==> src/rtl/shop_pkg.sv <==
// Shared constants for the shop command controller: command keys, response strings,
// FSM state encoding and permission classes.
package shop_pkg;

    localparam int unsigned KEY_W = 56;
    localparam int unsigned RSP_W = 72;

    localparam logic [KEY_W-1:0] CMD_KEY__LOGIN   = KEY_W'("Login");
    localparam logic [KEY_W-1:0] CMD_KEY__LOGOUT  = KEY_W'("Logout");
    localparam logic [KEY_W-1:0] CMD_KEY__ADDUSR  = KEY_W'("AddUsr");
    localparam logic [KEY_W-1:0] CMD_KEY__DELUSR  = KEY_W'("DelUsr");
    localparam logic [KEY_W-1:0] CMD_KEY__ADDITEM = KEY_W'("AddItem");
    localparam logic [KEY_W-1:0] CMD_KEY__DELITEM = KEY_W'("DelItem");
    localparam logic [KEY_W-1:0] CMD_KEY__BUY     = KEY_W'("Buy");

    localparam logic [RSP_W-1:0] RSP__CMD       = RSP_W'("Cmd?");
    localparam logic [RSP_W-1:0] RSP__USERNAME  = RSP_W'("Username?");
    localparam logic [RSP_W-1:0] RSP__PASSWORD  = RSP_W'("Password?");
    localparam logic [RSP_W-1:0] RSP__ITEM      = RSP_W'("Item?");
    localparam logic [RSP_W-1:0] RSP__WELCOME   = RSP_W'("Welcome");
    localparam logic [RSP_W-1:0] RSP__BYE       = RSP_W'("Bye");
    localparam logic [RSP_W-1:0] RSP__DONE      = RSP_W'("Done");
    localparam logic [RSP_W-1:0] RSP__FULL      = RSP_W'("Full");
    localparam logic [RSP_W-1:0] RSP__EXISTS    = RSP_W'("Exists");
    localparam logic [RSP_W-1:0] RSP__NOSTOCK   = RSP_W'("NoStock");
    localparam logic [RSP_W-1:0] RSP__INVALCMD  = RSP_W'("InvalCmd");
    localparam logic [RSP_W-1:0] RSP__INVALPERM = RSP_W'("InvalPerm");
    localparam logic [RSP_W-1:0] RSP__INVALUSR  = RSP_W'("InvalUsr");
    localparam logic [RSP_W-1:0] RSP__INVALPWD  = RSP_W'("InvalPwd");
    localparam logic [RSP_W-1:0] RSP__INVALITEM = RSP_W'("InvalItem");
    localparam logic [RSP_W-1:0] RSP__TIMEOUT   = RSP_W'("Timeout");

    typedef enum logic [3:0] {
        S_CMD, S_USER, S_PASS, S_NEWU, S_NEWP, S_DELU, S_ADDI, S_DELI, S_BUY
    } state_e;

    typedef enum logic [2:0] {
        C_NONE, C_LOGIN, C_LOGOUT, C_ADDUSR, C_DELUSR, C_ADDITEM, C_DELITEM, C_BUY
    } cmd_e;

    typedef enum logic [1:0] {
        PERM_BAD, PERM_OUT, PERM_USER, PERM_ADMIN
    } perm_e;

    // Who may issue a decoded command.
    function automatic perm_e perm_of(input cmd_e c);
        case (c)
            C_LOGIN:                                    return PERM_OUT;
            C_LOGOUT, C_BUY:                            return PERM_USER;
            C_ADDUSR, C_DELUSR, C_ADDITEM, C_DELITEM:   return PERM_ADMIN;
            default:                                    return PERM_BAD;
        endcase
    endfunction

endpackage

==> src/rtl/shop_cam_v.sv <==
// Combinational lookup over a small table: exact-match hit, lowest matching index,
// lowest free index and full flag.
module shop_cam_v
    import shop_pkg::*;
#(
    parameter int unsigned DEPTH = 8,
    parameter int unsigned WIDTH = 56,
    localparam int unsigned IDX_W = (DEPTH > 1) ? $clog2(DEPTH) : 1
) (
    input  logic [WIDTH-1:0] keys [DEPTH],
    input  logic [DEPTH-1:0] valid,
    input  logic [WIDTH-1:0] key,
    output logic             hit,
    output logic [IDX_W-1:0] hit_idx,
    output logic [IDX_W-1:0] free_idx,
    output logic             full
);

    // Scan downwards so the lowest index is the last one written.
    always_comb begin
        hit      = 1'b0;
        hit_idx  = '0;
        free_idx = '0;
        full     = 1'b1;
        for (int i = int'(DEPTH) - 1; i >= 0; i--) begin
            if (valid[i] && keys[i] == key) begin
                hit     = 1'b1;
                hit_idx = IDX_W'(i);
            end
            if (!valid[i]) begin
                full     = 1'b0;
                free_idx = IDX_W'(i);
            end
        end
    end

endmodule

==> src/rtl/shop_ctrl_v.sv <==
// Token-driven shop command FSM over a user table and an item inventory.
// Optional idle logout is enabled with SHOP_IDLE_LOGOUT_EN.
module shop_ctrl_v
    import shop_pkg::*;
#(
    parameter int unsigned I_A_NUM_ASCII_CHARS = 7,
    parameter int unsigned O_A_NUM_ASCII_CHARS = 9,
    parameter int unsigned I_U_NUM_BITS        = 4,
    parameter int unsigned MAX_USERS           = 5,
    parameter int unsigned MAX_ITEMS           = 8,
    parameter int unsigned STOCK_NUM_BITS      = 8,
    parameter logic [8*I_A_NUM_ASCII_CHARS-1:0] ADMIN_USERNAME = (8*I_A_NUM_ASCII_CHARS)'("Adm"),
    parameter logic [8*I_A_NUM_ASCII_CHARS-1:0] ADMIN_PASSWORD = (8*I_A_NUM_ASCII_CHARS)'("123"),
    parameter int unsigned IDLE_CYCLES         = 1000
) (
    input  logic                             i_clk,
    input  logic                             i_reset,
    input  logic                             i_rdy,
    input  logic [I_U_NUM_BITS-1:0]          i_u,
    input  logic [8*I_A_NUM_ASCII_CHARS-1:0] i_a,
    output logic [8*O_A_NUM_ASCII_CHARS-1:0] o_a,
    output logic                             o_vld,
    output logic [$clog2(MAX_USERS):0]       o_user,
    output logic                             o_busy
);

    localparam int unsigned A_W    = 8 * I_A_NUM_ASCII_CHARS;
    localparam int unsigned R_W    = 8 * O_A_NUM_ASCII_CHARS;
    localparam int unsigned UIDX_W = $clog2(MAX_USERS);
    localparam int unsigned IIDX_W = $clog2(MAX_ITEMS);
    localparam int unsigned S_W    = STOCK_NUM_BITS;
    localparam int unsigned SUM_W  = ((S_W > I_U_NUM_BITS) ? S_W : I_U_NUM_BITS) + 1;
    localparam logic [S_W-1:0] STOCK_MAX = '1;

    if (MAX_USERS < 2 || MAX_ITEMS < 2 || I_A_NUM_ASCII_CHARS < 7 || IDLE_CYCLES < 1) begin : g_bad_cfg
        $error("shop_ctrl_v: unsupported parameter set");
    end

    function automatic logic [S_W-1:0] sat_add(input logic [S_W-1:0] s, input logic [I_U_NUM_BITS-1:0] q);
        logic [SUM_W-1:0] sum;
        sum = SUM_W'(s) + SUM_W'(q);
        return (sum > SUM_W'(STOCK_MAX)) ? STOCK_MAX : S_W'(sum);
    endfunction

    state_e              state, state_n;
    logic                rdy_q, tok;
    logic [R_W-1:0]      rsp_n;
    logic                vld_n, busy_n;
    logic [UIDX_W:0]     user_n;
    logic [UIDX_W-1:0]   sel_q, sel_n;
    logic [A_W-1:0]      newname_q, newname_n;
    logic                logged, is_admin, allowed;
    cmd_e                cmd;
    perm_e               perm;

    logic [A_W-1:0]       user_name [MAX_USERS];
    logic [A_W-1:0]       user_pass [MAX_USERS];
    logic [MAX_USERS-1:0] user_vld;
    logic [A_W-1:0]       item_name  [MAX_ITEMS];
    logic [S_W-1:0]       item_stock [MAX_ITEMS];
    logic [MAX_ITEMS-1:0] item_vld;

    logic                u_hit, u_full, it_hit, it_full;
    logic [UIDX_W-1:0]   u_hit_idx, u_free_idx;
    logic [IIDX_W-1:0]   it_hit_idx, it_free_idx;

    logic                u_we, u_clr, it_we, it_clr;
    logic [UIDX_W-1:0]   u_cidx;
    logic [IIDX_W-1:0]   it_idx;
    logic [S_W-1:0]      it_wstock;

    assign tok      = i_rdy & ~rdy_q;
    assign logged   = o_user[UIDX_W];
    assign is_admin = logged && (o_user[UIDX_W-1:0] == '0);

    shop_cam_v #(.DEPTH(MAX_USERS), .WIDTH(A_W)) u_user_cam (
        .keys(user_name), .valid(user_vld), .key(i_a),
        .hit(u_hit), .hit_idx(u_hit_idx), .free_idx(u_free_idx), .full(u_full)
    );

    shop_cam_v #(.DEPTH(MAX_ITEMS), .WIDTH(A_W)) u_item_cam (
        .keys(item_name), .valid(item_vld), .key(i_a),
        .hit(it_hit), .hit_idx(it_hit_idx), .free_idx(it_free_idx), .full(it_full)
    );

    // Command key decode.
    always_comb begin
        cmd = C_NONE;
        if      (i_a == A_W'(CMD_KEY__LOGIN))   cmd = C_LOGIN;
        else if (i_a == A_W'(CMD_KEY__LOGOUT))  cmd = C_LOGOUT;
        else if (i_a == A_W'(CMD_KEY__ADDUSR))  cmd = C_ADDUSR;
        else if (i_a == A_W'(CMD_KEY__DELUSR))  cmd = C_DELUSR;
        else if (i_a == A_W'(CMD_KEY__ADDITEM)) cmd = C_ADDITEM;
        else if (i_a == A_W'(CMD_KEY__DELITEM)) cmd = C_DELITEM;
        else if (i_a == A_W'(CMD_KEY__BUY))     cmd = C_BUY;
        perm    = perm_of(cmd);
        allowed = (perm == PERM_OUT && !logged) || (perm == PERM_USER && logged)
               || (perm == PERM_ADMIN && is_admin);
    end

`ifdef SHOP_IDLE_LOGOUT_EN
    localparam int unsigned CNT_W = $clog2(IDLE_CYCLES + 1);
    logic [CNT_W-1:0] idle_q, idle_n;
    logic             expire;

    // Idle counter runs only while a session or a transaction is open.
    always_comb begin
        idle_n = '0;
        expire = 1'b0;
        if (!tok && (logged || state != S_CMD)) begin
            if (idle_q == CNT_W'(IDLE_CYCLES - 1)) expire = 1'b1;
            else                                   idle_n = idle_q + CNT_W'(1);
        end
    end

    always_ff @(posedge i_clk or negedge i_reset) begin
        if (!i_reset) idle_q <= '0;
        else          idle_q <= idle_n;
    end
`endif

    // Next state, registered outputs and table write strobes.
    always_comb begin
        state_n   = state;
        rsp_n     = o_a;
        vld_n     = 1'b0;
        user_n    = o_user;
        sel_n     = sel_q;
        newname_n = newname_q;
        u_we      = 1'b0;
        u_clr     = 1'b0;
        u_cidx    = u_hit_idx;
        it_we     = 1'b0;
        it_clr    = 1'b0;
        it_idx    = it_hit_idx;
        it_wstock = '0;
        if (tok) begin
            vld_n   = 1'b1;
            state_n = S_CMD;
            case (state)
                S_CMD: begin
                    if (perm == PERM_BAD)  rsp_n = R_W'(RSP__INVALCMD);
                    else if (!allowed)     rsp_n = R_W'(RSP__INVALPERM);
                    else begin
                        case (cmd)
                            C_LOGIN:   begin state_n = S_USER; rsp_n = R_W'(RSP__USERNAME); end
                            C_LOGOUT:  begin user_n = '0; rsp_n = R_W'(RSP__BYE); end
                            C_ADDUSR: begin
                                if (u_full) rsp_n = R_W'(RSP__FULL);
                                else begin state_n = S_NEWU; rsp_n = R_W'(RSP__USERNAME); end
                            end
                            C_DELUSR:  begin state_n = S_DELU; rsp_n = R_W'(RSP__USERNAME); end
                            C_ADDITEM: begin state_n = S_ADDI; rsp_n = R_W'(RSP__ITEM); end
                            C_DELITEM: begin state_n = S_DELI; rsp_n = R_W'(RSP__ITEM); end
                            C_BUY:     begin state_n = S_BUY;  rsp_n = R_W'(RSP__ITEM); end
                            default:   rsp_n = R_W'(RSP__INVALCMD);
                        endcase
                    end
                end
                S_USER: begin
                    if (u_hit) begin
                        sel_n   = u_hit_idx;
                        state_n = S_PASS;
                        rsp_n   = R_W'(RSP__PASSWORD);
                    end else rsp_n = R_W'(RSP__INVALUSR);
                end
                S_PASS: begin
                    if (user_vld[sel_q] && i_a == user_pass[sel_q]) begin
                        user_n = {1'b1, sel_q};
                        rsp_n  = R_W'(RSP__WELCOME);
                    end else rsp_n = R_W'(RSP__INVALPWD);
                end
                S_NEWU: begin
                    if (u_hit) rsp_n = R_W'(RSP__EXISTS);
                    else begin
                        newname_n = i_a;
                        state_n   = S_NEWP;
                        rsp_n     = R_W'(RSP__PASSWORD);
                    end
                end
                S_NEWP: begin
                    if (u_full) rsp_n = R_W'(RSP__FULL);
                    else begin u_we = 1'b1; rsp_n = R_W'(RSP__DONE); end
                end
                S_DELU: begin
                    if (!u_hit)                 rsp_n = R_W'(RSP__INVALUSR);
                    else if (u_hit_idx == '0)   rsp_n = R_W'(RSP__INVALPERM);
                    else begin u_clr = 1'b1; rsp_n = R_W'(RSP__DONE); end
                end
                S_ADDI: begin
                    if (it_hit) begin
                        it_we     = 1'b1;
                        it_wstock = sat_add(item_stock[it_hit_idx], i_u);
                        rsp_n     = R_W'(RSP__DONE);
                    end else if (it_full) rsp_n = R_W'(RSP__FULL);
                    else begin
                        it_we     = 1'b1;
                        it_idx    = it_free_idx;
                        it_wstock = sat_add('0, i_u);
                        rsp_n     = R_W'(RSP__DONE);
                    end
                end
                S_DELI: begin
                    if (it_hit) begin it_clr = 1'b1; rsp_n = R_W'(RSP__DONE); end
                    else rsp_n = R_W'(RSP__INVALITEM);
                end
                S_BUY: begin
                    if (!it_hit) rsp_n = R_W'(RSP__INVALITEM);
                    else if (i_u == '0 || SUM_W'(i_u) > SUM_W'(item_stock[it_hit_idx]))
                        rsp_n = R_W'(RSP__NOSTOCK);
                    else begin
                        it_we     = 1'b1;
                        it_wstock = item_stock[it_hit_idx] - S_W'(i_u);
                        rsp_n     = R_W'(RSP__DONE);
                    end
                end
                default: rsp_n = R_W'(RSP__INVALCMD);
            endcase
        end
`ifdef SHOP_IDLE_LOGOUT_EN
        else if (expire) begin
            state_n = S_CMD;
            user_n  = '0;
            vld_n   = 1'b1;
            rsp_n   = R_W'(RSP__TIMEOUT);
        end
`endif
        busy_n = (state_n != S_CMD);
    end

    always_ff @(posedge i_clk or negedge i_reset) begin
        if (!i_reset) begin
            state     <= S_CMD;
            rdy_q     <= 1'b0;
            o_a       <= R_W'(RSP__CMD);
            o_vld     <= 1'b0;
            o_user    <= '0;
            o_busy    <= 1'b0;
            sel_q     <= '0;
            newname_q <= '0;
        end else begin
            state     <= state_n;
            rdy_q     <= i_rdy;
            o_a       <= rsp_n;
            o_vld     <= vld_n;
            o_user    <= user_n;
            o_busy    <= busy_n;
            sel_q     <= sel_n;
            newname_q <= newname_n;
        end
    end

    // Table storage; slot 0 of the user table is the admin loaded at reset.
    always_ff @(posedge i_clk or negedge i_reset) begin
        if (!i_reset) begin
            for (int i = 0; i < int'(MAX_USERS); i++) begin
                user_name[i] <= (i == 0) ? ADMIN_USERNAME : '0;
                user_pass[i] <= (i == 0) ? ADMIN_PASSWORD : '0;
                user_vld[i]  <= (i == 0);
            end
            for (int i = 0; i < int'(MAX_ITEMS); i++) begin
                item_name[i]  <= '0;
                item_stock[i] <= '0;
                item_vld[i]   <= 1'b0;
            end
        end else begin
            if (u_we) begin
                user_name[u_free_idx] <= newname_q;
                user_pass[u_free_idx] <= i_a;
                user_vld[u_free_idx]  <= 1'b1;
            end
            if (u_clr) user_vld[u_cidx] <= 1'b0;
            if (it_we) begin
                item_name[it_idx]  <= i_a;
                item_stock[it_idx] <= it_wstock;
                item_vld[it_idx]   <= 1'b1;
            end
            if (it_clr) begin
                item_name[it_idx]  <= '0;
                item_stock[it_idx] <= '0;
                item_vld[it_idx]   <= 1'b0;
            end
        end
    end

endmodule

==> config.mk <==
export PLATFORM = asap7
export DESIGN_NAME = shop_ctrl_v
export DESIGN_NICKNAME = d
export VERILOG_FILES = /design/src/rtl/shop_pkg.sv /design/src/rtl/shop_cam_v.sv /design/src/rtl/shop_ctrl_v.sv
export SDC_FILE = /design/constraint.sdc
export NUM_CORES = 2
export LEC_CHECK = 0
export ABC_AREA = 1
export BUFFER_PORTS_ARGS = -buffer_cell BUFx4_ASAP7_75t_R
export CAP_MARGIN = 5
export CORE_MARGIN = 1
export CORE_UTILIZATION = 40
export CORNER = TC
export DETAILED_ROUTE_END_ITERATION = 6
export PLACE_DENSITY = 0.68
export SYNTH_ARGS = -nofsm -noshare
export SYNTH_HDL_FRONTEND = slang
export SYNTH_SLANG_ARGS = --single-unit
==> constraint.sdc <==
# times in ps, capacitances in fF
create_clock -name i_clk -period 780 [get_ports i_clk]
set_input_delay 39 -clock i_clk [delete_from_list [all_inputs] [get_ports i_clk]]
set_output_delay 39 -clock i_clk [all_outputs]
set_load 5 [all_outputs]
==> results.tsv <==
stage	metric	value	unit
run_status	status	finished with violations	
run_status	violations	setup timing	
drt	via_per_inst	8.311	
timing	setup_tns	-2655	ps
setup_path	cpMostUsedCell	NOR2x1	
placed_design	placed_cells	12815	
setup_path	r2r_cells	29	
clocking	clock_latency	111	ps
die	ioPinCount	141	
global_routing	grt_remaining_overflow	0	
synthesis	synth.top_cell.area_share	0.3453	
synthesis	synth_cell_types	49	
drt	wl_per_cell	3.519	µm
die	die-area	3541	µm²
timing	relSlewSlack	0.02528	
synthesis	postSynthAreaPerCell	0.1262	µm²
clocking	clockRootBuffer	BUFx16f	
synthesis	yosysMostFrequentCell	NOR2x1	
final_layout	drive_gt1_frac	0.2111	
clocking	cts.clk_slew.worst_paths	16	ps
final_layout	finalNonFillerCells	13114	
synthesis	netlist_instances	10486	
die	die_w	59.51	µm
timing	post-route-min-period	798.9	ps
final_layout	nets	12488	
synthesis	yosys.area.top_type	DFFASRHQNx1	
die	num_rows	212	
timing	worst_slack	-18.88	ps
final_layout	nFillCells	16497	
drt	wirelength	46.15	mm
drt	dr.pass1.iters	5	
global_routing	grt_pass1_wl	62.75	mm
timing	rsz0062_at_grt	yes	
run	drv_cap	0	
synthesis	synth.yosys.seq_area_share	0.3453	
setup_path	cp-end-kind	flop	
min_path	min_path_cells	5	
placed_design	port_buffers	125	
placed_design	gp_congestion	0.6779	
timing	slew_viol_final	0	
global_routing	grt_max_degree	123	
setup_path	arrival	893	ps
final_layout	regArea	456.8	µm²
die	start_util	0.4023	
synthesis	syn_area	1323	µm²
final_layout	syn_to_final_growth	14.64	%
clocking	cts_tree	built	
setup_path	timing.rr.end	item_stock[62]	
synthesis	yosys_most_used_dff	DFFASRHQNx1	
die	fp.dieH	59.51	µm
clocking	h-tree-depth	3	
setup_path	critPathMaxStageDelay	76	ps
final_layout	insertedDiodeCount	0	
timing	finalCritPeriodShare	1.024	
clocking	cts_sinks	1205	
setup_path	cp_max_fo	8	
global_routing	first_global_vias	89286	
drt	drt-initial-drc-count	2926	
global_routing	grt.total_usage	0.1497	
drt	drc_errors	0	
clocking	cts_made_buffers	73	
setup_path	startpoint_type	flop	
setup_path	critPathKind	flop to flop	
clocking	clockBufferDepth	3	
min_path	hold_path.class	primary input to flop	
timing	fin_skew	14.86	ps
setup_path	startpoint	item_name[76]	
timing	hold_viol_final	0	
setup_path	required	874	ps
die	design.core.area	3289	µm²
placed_design	hpwl	34.84	mm
synthesis	async_flop_share	1.000	
pwr	cellLeakagePower	1335	nW
timing	max_freq	1.252	GHz
synthesis	yosys_warnings	1	
pwr	ir_drop	2365	µV
synthesis	ys_ff_latch	1205	
synthesis	synth.cells.most_frequent	NOR2x1, NAND2x1, AO21x1, DFFASRHQNx1, INVx1	
drt	routed-via-count	108992	
timing	worst_pin_slew	311.9	ps
synthesis	netlist_top_cells_area	DFFASRHQNx1, NOR2x1, NAND2x1, AO21x1, AOI21x1	
setup_path	crit_end	item_stock[62]	
setup_path	reg2reg_from	item_name[76]	
setup_path	rrSetupSlack	-19	ps
timing	holdWs	14.97	ps
drt	ant_nets	0	
final_layout	multi_input_area	760.2	µm²
timing	setup_viol	387	
pwr	power_density	2785	nW/µm²
setup_path	cp_slowest_cell	DFFASRHQNx1	
## worst max-delay path: cells and delay by family, from the launching register on
| family | cells | cell delay (ps) |
|---|---|---|
| compound gates | 9 | 222 |
| buf+inv | 5 | 119 |
| fa+ha+maj | 2 | 62 |
| flops | 1 | 76 |
| simple gates | 13 | 284 |
## area by class of cell
class	count	share of cell area
Tie cell	1220	0.03519
Timing Repair Buffer	1411	0.09634
Tap cell	638	0.01227
Inverter	887	0.02619
Sequential cell	1205	0.3012
Clock inverter	29	0.004221
Multi-Input combinational cell	7622	0.5013
Clock buffer	102	0.02330
## worst min path at each step
stage	from	end	slack (ps)
after floorplan	i_reset	o_a[0]	12
after global placement	i_rdy	rdy_q	53
after detailed placement	i_rdy	rdy_q	53
after CTS	i_a[32]	item_name[144]	0.1
after global routing	i_a[14]	item_name[70]	11
final	i_a[26]	item_name[138]	15
## metal layers
metal | GRT usage | part of all wire | wire (µm)
M7 | 0.0008052 | 0.00072 | 33
M6 | 0.001001 | 0.0023 | 107
M5 | 0.03390 | 0.039 | 1787
M4 | 0.06765 | 0.19 | 8584
M3 | 0.2968 | 0.47 | 21720
M2 | 0.3359 | 0.30 | 13920
## repair_timing
| action | CTS | global route |
|---|---|---|
| gates cloned | 0 | 12 |
| setup buffers | 32 | 35 |
| endpoints found under the setup margin | 512 | 520 |
| hold buffers | 88 | 0 |
| hold endpoints to repair | 270 | 0 |
| pin swaps | 19 | 45 |
## through the flow
step / setup slack, ps / area, µm² / total power, mW / utilization
floorplan: -3.790 / 1376 / 2.190 / -
global placement: -55.59 / 1455 / 2.428 / 0.4423
detailed placement: -55.82 / 1455 / 2.429 / 0.4423
CTS: 0.07205 / 1507 / 4.196 / 0.4581
global route: -30.16 / 1517 / 4.295 / 0.4611
finish: -18.88 / 1517 / 4.224 / 0.4611
## power by group
group	internal [mW]	switching (mW)	total [mW]
combinational	0.332	0.481	0.814
sequential	1.55	0.0616	1.61
clock	1.04	0.757	1.80
## registers in the layout, indices dropped and copies added, names as in the netlist
name	cells
o_a	50
user_vld	5
o_user	4
o_vld	1
item_name	448
sel_q	3
user_pass	280
rdy_q	1
o_busy	1
item_stock	64
user_name	280
item_vld	8
state	4
newname_q	56
## cells in the final DEF, fill, tap and decap left out, types with 11 or more instances in the layout
master,Yosys,final
BUFx3,88,875
XNOR2x2,135,135
AND2x2,436,435
OR2x2,22,22
NAND3x1,125,125
BUFx2,560,95
BUFx10,0,22
AOI211x1,19,19
OR3x1,115,115
AOI21x1,549,549
NOR2x2,20,43
OR4x1,100,100
NOR2x1,1964,1941
OAI22x1,75,75
AND5x1,56,56
AO21x1,1353,1353
AND4x1,124,124
AOI22x1,66,66
NAND2x2,30,56
NOR3x1,63,63
NAND2x1,1363,1337
TIEHIx1,1,1209
INVx2,36,41
BUFx6f,71,290
OAI21x1,329,329
XOR2x2,177,177
TIELOx1,1,11
BUFx24,0,67
AO22x1,42,42
OA211x2,17,17
BUFx4,3,126
INVx1,843,836
OR5x1,104,104
OA21x2,142,142
DFFASRHQNx1,1205,1205
BUFx8,0,15
INVx3,6,13
AND3x1,156,156
## cell families (layout without fill, tap and decap cells)
family                     after synthesis  count (layout)  share of synthesized area
xor gates and xnor gates               319             319                    0.03875
buffers and inverters                 1657            2429                    0.08219
DFF                                   1205            1205                     0.3453
AOI/OAI and AO/OA                     2617            2617                     0.2046
and+or+nand+nor                       4681            4681                     0.3283
other                                    2            1220                 0.00006613
adders and majority gates                5               5                  0.0007715
No activity file was read; power rests on OpenSTA's default activity.
